### config.mk
export PLATFORM = asap7
export DESIGN_NAME = mem_port_arbiter
export DESIGN_NICKNAME = d
export VERILOG_FILES = /design/src/rtl/mem_port_arbiter.sv
export SDC_FILE = /design/constraint.sdc
export NUM_CORES = 1
export LEC_CHECK = 0
export BUFFER_PORTS_ARGS = -buffer_cell BUFx2_ASAP7_75t_R
export CORE_ASPECT_RATIO = 1.1
export CORE_MARGIN = 2.5
export CORE_UTILIZATION = 44
export CORNER = TC
export CTS_CLUSTER_DIAMETER = 25
export DETAILED_ROUTE_END_ITERATION = 6
export GPL_TIMING_DRIVEN = 1
export PLACE_DENSITY = 0.84
export RECOVER_POWER = 25
export SYNTH_ARGS = -nofsm -noshare
export SYNTH_HDL_FRONTEND = slang
export SYNTH_SLANG_ARGS = --single-unit
### constraint.sdc
# times in ps, capacitances in fF
create_clock -name clk -period 210 [get_ports clk]
set_clock_uncertainty 20 [all_clocks]
set_input_delay 21 -clock clk [delete_from_list [all_inputs] [get_ports clk]]
set_output_delay 21 -clock clk [all_outputs]
set_load 1 [all_outputs]
### src/rtl/mem_port_arbiter.sv
// mem_port_arbiter: round-robin arbiter sharing one RAM port between a CPU
// requester and an I/O requester. One transaction at a time; reads wait
// RD_LAT cycles for RAM data and return it on the owner's rdata/rvalid.
module mem_port_arbiter #(
  parameter int ADDR_W = 16,
  parameter int DATA_W = 16,
  parameter int RD_LAT = 2
) (
  input  logic              clk,
  input  logic              reset,
  input  logic              cpu_req,
  input  logic              cpu_we,
  input  logic [ADDR_W-1:0] cpu_addr,
  input  logic [DATA_W-1:0] cpu_wdata,
  output logic              cpu_gnt,
  output logic              cpu_rvalid,
  output logic [DATA_W-1:0] cpu_rdata,
  input  logic              io_req,
  input  logic              io_we,
  input  logic [ADDR_W-1:0] io_addr,
  input  logic [DATA_W-1:0] io_wdata,
  output logic              io_gnt,
  output logic              io_rvalid,
  output logic [DATA_W-1:0] io_rdata,
  output logic [ADDR_W-1:0] mem_addr,
  output logic [DATA_W-1:0] mem_wdata,
  output logic              mem_wren,
  input  logic [DATA_W-1:0] mem_rdata,
  output logic              busy
);

  typedef enum logic [1:0] {
    IDLE    = 2'd0,
    ACCESS  = 2'd1,
    WAIT    = 2'd2,
    CAPTURE = 2'd3
  } state_t;

  // Number of WAIT cycles between ACCESS and CAPTURE (zero when RD_LAT is 1).
  localparam logic [2:0] WAIT_CYCLES = 3'(RD_LAT - 1);
  localparam logic       OWN_CPU     = 1'b0;
  localparam logic       OWN_IO      = 1'b1;

  state_t              state_r;
  state_t              state_s;
  logic [2:0]          wait_cnt_r;
  logic [2:0]          wait_cnt_s;
  // Winner of the most recent grant; doubles as the owner of the
  // transaction in flight, since only one transaction runs at a time.
  logic                last_owner_r;
  logic                we_r;
  logic                grant_s;
  logic                winner_s;
  logic                win_we_s;
  logic [ADDR_W-1:0]   win_addr_s;
  logic [DATA_W-1:0]   win_wdata_s;

  // Next-state logic: arbitration in IDLE, fixed-length sequencing elsewhere.
  always_comb begin
    state_s    = state_r;
    wait_cnt_s = wait_cnt_r;
    grant_s    = 1'b0;
    winner_s   = last_owner_r;
    case (state_r)
      IDLE: begin
        if (cpu_req && io_req) begin
          grant_s  = 1'b1;
          winner_s = ~last_owner_r;
        end else if (cpu_req) begin
          grant_s  = 1'b1;
          winner_s = OWN_CPU;
        end else if (io_req) begin
          grant_s  = 1'b1;
          winner_s = OWN_IO;
        end else begin
          grant_s  = 1'b0;
          winner_s = last_owner_r;
        end
        if (grant_s) begin
          state_s = ACCESS;
        end else begin
          state_s = IDLE;
        end
      end
      ACCESS: begin
        if (we_r) begin
          state_s = IDLE;
        end else if (WAIT_CYCLES != 3'd0) begin
          state_s    = WAIT;
          wait_cnt_s = WAIT_CYCLES;
        end else begin
          state_s = CAPTURE;
        end
      end
      WAIT: begin
        if (wait_cnt_r <= 3'd1) begin
          state_s    = CAPTURE;
          wait_cnt_s = 3'd0;
        end else begin
          state_s    = WAIT;
          wait_cnt_s = wait_cnt_r - 3'd1;
        end
      end
      CAPTURE: begin
        state_s = IDLE;
      end
      default: begin
        state_s    = IDLE;
        wait_cnt_s = 3'd0;
      end
    endcase
  end

  // Select the winning requester's command fields.
  always_comb begin
    if (winner_s == OWN_IO) begin
      win_we_s    = io_we;
      win_addr_s  = io_addr;
      win_wdata_s = io_wdata;
    end else begin
      win_we_s    = cpu_we;
      win_addr_s  = cpu_addr;
      win_wdata_s = cpu_wdata;
    end
  end

  // State register and wait counter.
  always_ff @(posedge clk) begin
    if (reset) begin
      state_r    <= IDLE;
      wait_cnt_r <= 3'd0;
    end else begin
      state_r    <= state_s;
      wait_cnt_r <= wait_cnt_s;
    end
  end

  // Latch the winner's command; held stable until the next grant.
  always_ff @(posedge clk) begin
    if (reset) begin
      last_owner_r <= OWN_IO;
      we_r         <= 1'b0;
      mem_addr     <= '0;
      mem_wdata    <= '0;
    end else if (grant_s) begin
      last_owner_r <= winner_s;
      we_r         <= win_we_s;
      mem_addr     <= win_addr_s;
      mem_wdata    <= win_wdata_s;
    end
  end

  // Registered handshake pulses, write strobe and busy flag.
  always_ff @(posedge clk) begin
    if (reset) begin
      cpu_gnt    <= 1'b0;
      io_gnt     <= 1'b0;
      cpu_rvalid <= 1'b0;
      io_rvalid  <= 1'b0;
      mem_wren   <= 1'b0;
      busy       <= 1'b0;
    end else begin
      cpu_gnt    <= grant_s && (winner_s == OWN_CPU);
      io_gnt     <= grant_s && (winner_s == OWN_IO);
      cpu_rvalid <= (state_r == CAPTURE) && (last_owner_r == OWN_CPU);
      io_rvalid  <= (state_r == CAPTURE) && (last_owner_r == OWN_IO);
      mem_wren   <= grant_s && win_we_s;
      busy       <= (state_s != IDLE);
    end
  end

  // Capture RAM read data into the owning requester's data register.
  always_ff @(posedge clk) begin
    if (reset) begin
      cpu_rdata <= '0;
      io_rdata  <= '0;
    end else if (state_r == CAPTURE) begin
      if (last_owner_r == OWN_CPU) begin
        cpu_rdata <= mem_rdata;
      end else begin
        io_rdata <= mem_rdata;
      end
    end
  end

endmodule

==> impl_results.md, run 1 <==
- Status: finished, violations left
- Failing checks: negative hold slack, negative setup slack
- Post-Syn Nets: 394
- DRT antenna net count: 0
- M2 usage: 14.6%
- Synth warn: 1
- Hold path depth: 4
- Gate power share: 27.3%
- XOR/XNOR share of the synthesized area: 0%
- Switch Pwr: ~300 uW
- GRT M4 Usage: 4.94%
- Max-cap violations: 0
- Seq pwr share: 45.9%
- Initial DRC count: 216
- Chip Width: between 10 and 15 um
- Adder-Cell Fraction of Synth Area: 0%
- WP data required: 241 ps
- Hold Slack: -2.27 ps
- Via count: 5406
- Leak Pwr: 83.6 nW
- TritonRoute pass-1 iters: 4
- Row cnt: 38
- CP Cell Sequence: BUFx3 > AND5x2 > BUFx6f > AO222x2
- Area grow syn2layout: 85.2%
- Maximum VDD drop: around 5700 uV
- Count of input and output buffers: roughly 160
- CTS tree: done
- Drt wl/cell: around 2.6 um
- Worst skew pair latency: roughly 70 ps
- Slowest stage delay, CP: ~76 ps
- Clock network fraction of total power: 26.8%
- P_int: 772 uW
- Most used routing layer: M3
- Final RePlAce weighted congestion: between 0.5 and 0.6
- CP Launch Type: register
- Final Hold Vio Count: 1
- R2R cell count: 4
- Worst hold path class: input pin to register
- Bufs and invs on worst path: 2
- Cells after Synth: slightly above 300
- Final worst slack: -31.3 ps
- Clk buf depth: 2
- PD cells: 13100 nW/um2
- Fin crit period: 241 ps
- Critical path's slowest cell: DFFHQNx1
- Synth Cell Area: ~44 um2
- Unrepaired setup endpoints after global routing: yes
- Register area share after synthesis: just over 50%
- Initial core utilization: a little under half
- # nets final: between 800 and 900
- Critical setup path kind: register to register
- Root Buffer: BUFx2
- Sw Share: roughly 28%
- Largest family of logic cells by synthesized area: compound AO/OA/AOI/OAI gates
- Top delay family on crit path: flip-flops
- Most frequent cells in the layout: 387 x BUFx2, 77 x BUFx3, 76 x DFFHQNx1
- Crit path depth: 4
- Final wirelength: about 2.2 mm
- Antenna fix cells: 0
- Post-layout util: 84.0%
- Syn Area/Cell: 0.144 um2
- Max-slew violation count: 0
- Slew @ Worst Pin: between 50 and 60 ps
- Detailed-route DRC error count: 0
- Crit Path Max Fanout: 13
- Crit share post-route: 115%
- Num CTS Buffers: 9
- Via density: about 6.4
- Max H-tree Level: 3
- Slew Limit Headroom: around 84%
- GRT overflow: 0
- First-pass GRT wire length: about 2.2 mm
- Most common cell after layout, fill and taps aside: BUFx2
- GRT Overall Usage: under 10%
- Die Footprint: around 230 um2
- GR M3 Demand/Resource: 15.3%
- CORE AREA: slightly below 100 um2
- Largest net degree at the start of global routing: 38
- Crit path DAT: 272 ps
- CP Capture Type: register
- Share of cells above drive strength 1: 73.9%
- Setup Viol. Count Final: 80
- Post-synthesis compound-gate area fraction: 24.2%
- CTS Sinks: 77
- # IOs: around 160
- Clock slew at reported path FFs: between 40 and 50 ps
- Simple-gate portion of the synthesized area: a little under an eighth
- Fmax: just over 4 GHz
- Count of cell types in the netlist: 25
- Synth Register Bits: between 70 and 80
- Die H: ~16 um
- DP Wirelength: around 1.0 mm
- Vias in the first global route: between 4000 and 5000
## flip-flops by register name, summed over array words and instances (netlist names), 2 cells and up
| register | cells |
|---|---|
| cpu_rdata | 16 |
| io_rdata | 16 |
| mem_addr | 16 |
| mem_wdata | 16 |
| wait_cnt_r | 3 |
| state_r | 2 |
## power groups by stage
stage	clock network (mW)	logic, mW	registers (mW)
floorplan	0	0.102	0.506
global placement	0	0.166	0.508
detailed placement	0	0.168	0.509
CTS	0.282	0.208	0.489
global route	0.298	0.301	0.492
finish	0.287	0.293	0.492
## metrics by stage
stage	cells	worst slack [ps]	setup TNS [ps]	power (mW)	cell area (um2)
finish	842	-31.3	-1593	1.07	81.9
global route	842	-33.9	-2176	1.09	81.9
CTS	662	-23.2	-1317	0.979	67.5
detailed placement	533	-24.4	-1349	0.677	57.2
global placement	533	-20.2	-1162	0.674	57.2
floorplan	308	-24.8	-1151	0.608	44.6
## what timing repair did
action                                  4_1_cts  5_1_grt
hold buffers                                111      141
pin swaps                                     3        5
resized for setup                            12       40
hold endpoints to repair                     76       50
cloned                                        1        2
endpoints found under the setup margin       70      118
setup buffers                                 1       37
## synthesized netlist by cell type
library cell  count  share of area (%)
DFFHQNx1         77                 51
INVx1            76                7.5
OA211x2          34                9.0
AO222x2          33                 13
NAND2x1          33                6.5
BUFx3             9                1.8
BUFx6f            7                2.3
NOR2x1            6                1.2
BUFx2             4               0.66
BUFx4f            4                1.1
OR3x1             4               0.79
AND2x2            3               0.59
AND3x1            3               0.59
AO21x1            2               0.40
INVx2             2               0.26
OA21x2            2               0.46
AND3x2            1               0.23
AND4x1            1               0.23
AND5x1            1               0.26
AND5x2            1               0.66
AO221x1           1               0.33
AO32x2            1               0.30
AOI21x1           1               0.26
AOI221x1          1               0.46
NOR2x2            1               0.33
## cells by family (layout without fill, tap and decap cells)
| family | count (synthesis) | count (layout) |
|---|---|---|
| AO/OA/AOI/OAI | 75 | 75 |
| flip-flops | 77 | 77 |
| buffers and inverters | 102 | 560 |
| AND/OR/NAND/NOR | 54 | 54 |
## worst register-to-register path, stage delays in order (launching register included)
cell and delay, ps:
DFFHQNx1 76, BUFx3 27, AND5x2 43, BUFx6f 28, AO222x2 31
## routing by layer
metal / part of all wire (%) / vias up / wire length [um]
M1: - / 1961 / -
M2: 28 / 2719 / 600
M3: 49 / 584 / 1060
M4: 16 / 140 / 343
M5: 7.3 / 2 / 157
M6: 0 / 0 / 0
M7: 0 / - / 0
## area by class of cell
class                   instances  area [um2]
clock buffers                  12        1.37
clock inverters                 4       0.321
fillers                       283        15.6
inverters                      78        3.48
multi-input cells             129        16.1
flip-flops and latches         77        22.5
well taps                      76        2.22
repair buffers                466        35.9
## final timing paths
path	startpoint	endpoint	slack, ps
worst max-delay path	state_r[0]	mem_addr[15]	-31
worst min-delay path	cpu_addr[2]	mem_addr[2]	-2
worst max register to register	state_r[0]	mem_addr[15]	-31
worst min register to register	wait_cnt_r[0]	wait_cnt_r[0]	41
(Power assumes the default switching activity.)
==> run 2: changes to the inputs <==
==> constraint.sdc (replaced) <==
# times in ps, capacitances in fF
create_clock -name clk -period 210 [get_ports clk]
set_clock_uncertainty 20 [all_clocks]
set_input_delay 31.5 -clock clk [delete_from_list [all_inputs] [get_ports clk]]
set_output_delay 31.5 -clock clk [all_outputs]
set_load 1 [all_outputs]
==> run 2 against run 1 <==
Effect of this change: the flow finishes with violations (negative setup slack); core utilization up 4.2 points; clock-buffer cell count increased by 2; largest cell class unchanged; via count is 4.9% higher; non-clock buffer count is 25 higher; setup slack better by 0.89 ps; total power up 7.8%.
==> impl_results.md, run 2 (same netlist as run 1, synthesis figures left out) <==
- Status: finished, violations left
- Failing checks: negative setup slack
- TritonRoute pass-1 iters: 6
- Most frequent cells in the layout: 332 x BUFx2, 155 x BUFx3, 77 x DFFHQNx1
- Final worst slack: -30.4 ps
- Die Footprint: between 200 and 250 um2
- DP Wirelength: 1.01 mm
- Final Hold Vio Count: 0
- Via density: around 6.5
- Clk buf depth: 2
- Unrepaired setup endpoints after global routing: yes
- Drt wl/cell: 2.61 um
- DRT antenna net count: 0
- Placed instance area: 57.1 um2
- First-pass GRT wire length: around 2.4 mm
- Count of input and output buffers: 155
- Fin crit period: approximately 240 ps
- Maximum VDD drop: roughly 6500 uV
- CP Launch Type: register
- Vias in the first global route: around 4300
- GRT Overall Usage: about 8.6%
- Detailed-route DRC error count: 0
- Via count: 5671
- Final Cell Area: around 86 um2
- CTS Sinks: 77
- CTS tree: done
- Share of cells above drive strength 1: roughly 76%
- Max-cap violations: 0
- Critical setup path kind: register to register
- Max H-tree Level: 3
- Root Buffer: BUFx2
- PD cells: ~13000 nW/um2
- Initial DRC count: roughly 140
- Leak Pwr: between 90 and 100 nW
- Setup Viol. Count Final: 134
- Critical path's slowest cell: DFFHQNx1
- Num CTS Buffers: 9
- Initial core utilization: a little under half
- CP Cell Sequence: BUFx3 > AND5x2 > BUFx6f > AO222x2
- Crit share post-route: 114%
- Slew Limit Headroom: just over 80%
- Register area: roughly 22 um2
- Worst hold path class: input pin to register
- WP data required: ~240 ps
- R2R cell count: 4
- Post-layout util: slightly below 90%
- CP Capture Type: register
- Area grow syn2layout: 94.3%
- Crit Path Max Fanout: 17
- Slew @ Worst Pin: 56.0 ps
- # fillers: 249
- # nets final: a little under 900
- Most common cell after layout, fill and taps aside: BUFx2
- Clock slew at reported path FFs: 40 ps
- Hold path depth: 4
- Antenna fix cells: 0
- Multi-input gate area: roughly 17 um2
- GRT overflow: 0
- Final wirelength: 2.27 mm
- Crit path DAT: between 200 and 300 ps
- Die H: 15.5 um
- CORE AREA: approximately 98 um2
- Chip Width: roughly 15 um
- Final RePlAce weighted congestion: between 0.5 and 0.6
- Largest net degree at the start of global routing: 38
- Slowest stage delay, CP: between 70 and 80 ps
- Fmax: 4.16 GHz
- Row cnt: 38
- # IOs: 156
- Worst skew pair latency: just under 70 ps
- Max-slew violation count: 0
==> run 2: per-stage QoR <==
| stage | worst slack, ps | power, mW | cells | TNS [ps] | hold slack, ps |
|---|---|---|---|---|---|
| 3_5_place_dp | -24.3 | 0.676 | 532 | -1065 | 36.8 |
| 3_3_place_gp | -19.8 | 0.674 | 532 | -991 | 36.7 |
| 2_1_floorplan | -24.8 | 0.608 | 308 | -1151 | 21.8 |
| 5_1_grt | -34.5 | 1.18 | 868 | -3074 | -3.47 |
| 4_1_cts | -22.0 | 1.06 | 715 | -1193 | -33.6 |
| 6_report | -30.4 | 1.15 | 868 | -1988 | 5.16 |
==> run 2: what timing repair did <==
action	CTS	global route
pin swaps	5	10
resized for setup	58	37
endpoints found under the hold margin	72	45
setup buffers	46	31
gates cloned	1	5
setup endpoints to repair	126	144
hold buffers	120	117
==> run 2: routing by layer <==
metal,global-route usage (%),routed length (um),up-vias
M1,-,-,2014
M2,15.9,668,2929
M3,17.2,1080,610
M4,5.28,347,118
M5,3.63,168,0
M6,0,0,0
M7,0,0,-
==> run 2: worst paths after layout <==
kind,from,end,slack (ps)
worst max-delay path,state_r[0],mem_wdata[8],-30
worst min-delay path,cpu_addr[15],mem_addr[15],5
worst max register to register,state_r[0],mem_wdata[8],-30
worst min register to register,wait_cnt_r[0],wait_cnt_r[0],44
==> run 2: report_power, final <==
group,switching (mW),internal (mW),leakage [nW]
clock,0.164,0.174,2.76
sequential,0.0161,0.475,17.1
combinational,0.128,0.197,73.4
total,0.308,0.847,93.3
==> run 2: cell type report <==
class	instances	share of cell area, %
Clock buffer	14	2.22
Sequential cell	77	26.1
Clock inverter	2	0.204
Timing Repair Buffer	491	45.4
Multi-Input combinational cell	130	19.4
Tap cell	76	2.58
Inverter	78	4.05
==> run 2: worst max-delay path: cells and delay by family (launching register included) <==
family / cells / cell delay, ps
flip-flops: 1 / 78
buffers and inverters: 2 / 55
AND/OR/NAND/NOR: 1 / 41
AO/OA/AOI/OAI: 1 / 32
==> run 3: changes to the inputs <==
Settings changed: CTS_CLUSTER_SIZE set to 16, SKIP_CTS_REPAIR_TIMING set to 1.
==> run 3 against run 2 <==
Effect of this change: the run ends with negative hold slack, negative setup slack unresolved; flip-flop and latch count stayed put; clock-buffer cell count stayed put; clock power is 1% lower; largest cell class unchanged.
==> impl_results.md, run 3 (same netlist as run 1, synthesis figures left out) <==
- DP Wirelength: just over 1 mm
- Max H-tree Level: 3
- # IOs: 156
- Failing checks: negative hold slack, negative setup slack
- Register area: 22.5 um2
- Unrepaired setup endpoints after global routing: yes
- Hold Slack: -32.7 ps
- Fmax: ~4.2 GHz
- Slew Limit Headroom: 83.8%
- CP Cell Sequence: BUFx3 > AND5x2 > BUFx6f > AO222x2
- Most common cell after layout, fill and taps aside: BUFx2
- Count of input and output buffers: 155
- CORE AREA: just under 100 um2
- Row cnt: 38
- Final Hold Vio Count: 29
- First-pass GRT wire length: ~1.8 mm
- Placed instance area: around 57 um2
- Post-layout util: between 70% and 80%
- Detailed-route DRC error count: 0
- Hold path startpoint: io_wdata[5]
- Share of cells above drive strength 1: a little over two thirds
- Drt wl/cell: about 2.4 um
- Setup Viol. Count Final: between 100 and 150
- DRT antenna net count: 0
- Maximum VDD drop: roughly 6900 uV
- Status: finished, violations left
- Initial core utilization: about 45%
- GRT overflow: 0
- # nets final: about 730
- Via density: approximately 6.4
- Critical setup path kind: register to register
- Vias in the first global route: 3393
- Final wirelength: 1.74 mm
- Max-cap violations: 0
- Num CTS Buffers: 9
- Antenna fix cells: 0
- CP Launch Type: register
- FF-to-FF Start: state_r[0]
- Crit Path Max Fanout: 17
- CP Capture Type: register
- Die Footprint: about 230 um2
- Root Buffer: BUFx2
- Initial DRC count: between 100 and 150
- Worst skew pair latency: between 60 and 70 ps
- Die H: 15.5 um
- Most frequent cells in the layout: 218 x BUFx2, 131 x BUFx3, 77 x DFFHQNx1
- GRT Overall Usage: under 10%
- WP data required: approximately 240 ps
- CTS tree: done
- Worst hold path class: input pin to register
- Area grow syn2layout: 70.2%
- Crit share post-route: 112%
- Clk buf depth: 2
- Leak Pwr: 80.7 nW
- Chip Width: around 15 um
- TritonRoute pass-1 iters: 4
- CTS Sinks: between 70 and 80
- Multi-input gate area: 16.6 um2
- Critical path's slowest cell: DFFHQNx1
- Slew @ Worst Pin: 52.0 ps
- # fillers: roughly 350
- Final RePlAce weighted congestion: around 0.53
- Via count: about 4700
- Crit path DAT: between 200 and 300 ps
- Clock slew at reported path FFs: between 40 and 50 ps
- Setup WS pre-CTS: -24.3 ps
- Final Cell Area: between 70 and 80 um2
- Fin crit period: 235 ps
- Final worst slack: -25.4 ps
- PD cells: 14400 nW/um2
- CP startpoint: state_r[0]
- Max-slew violation count: 0
- Slowest stage delay, CP: 76 ps
- Largest net degree at the start of global routing: 38
-- run 3: final cells by class --
| type | instances | area share [%] |
|---|---|---|
| Timing Repair Buffer | 352 | 37.8 |
| Sequential cell | 77 | 29.8 |
| Multi-Input combinational cell | 130 | 22.0 |
| Inverter | 78 | 4.61 |
| Tap cell | 76 | 2.95 |
| Clock buffer | 14 | 2.54 |
| Clock inverter | 2 | 0.233 |
-- run 3: metrics by stage --
step	power (mW)	cells	hold slack, ps	setup TNS [ps]
final	1.09	729	-32.7	-1556
after CTS	0.989	548	-40.8	-1462
after detailed placement	0.676	532	36.8	-1065
after global placement	0.674	532	36.7	-991
after global routing	1.11	729	-39.9	-2538
after floorplan	0.608	308	21.8	-1151
-- run 3: path summary, 6_finish.rpt --
| check | end | slack, ps | cells after the start |
|---|---|---|---|
| worst max register to register | mem_wdata[4] | -25 | 4 |
| worst min-delay path | mem_wdata[5] | -33 | 2 |
| worst min register to register | wait_cnt_r[0] | 43 | 1 |
| worst max-delay path | mem_wdata[4] | -25 | 4 |
-- run 3: critical path, delay by kind of cell, from the launching register on --
| kind | cells | cell delay [ps] |
|---|---|---|
| buf+inv | 2 | 54 |
| compound gates | 1 | 31 |
| simple gates | 1 | 41 |
| flops | 1 | 76 |
-- run 3: report_power, final --
| group | internal (mW) | switching, mW |
|---|---|---|
| clock | 0.174 | 0.158 |
| combinational | 0.159 | 0.104 |
| sequential | 0.475 | 0.0144 |
| total | 0.809 | 0.277 |
-- run 3: routing by layer --
layer / GRT usage (%) / wire length [um]
M7: 0 / 0
M6: 0 / 0
M4: 5.54 / 240
M3: 9.85 / 821
M2: 12.9 / 564
M5: 4.40 / 113
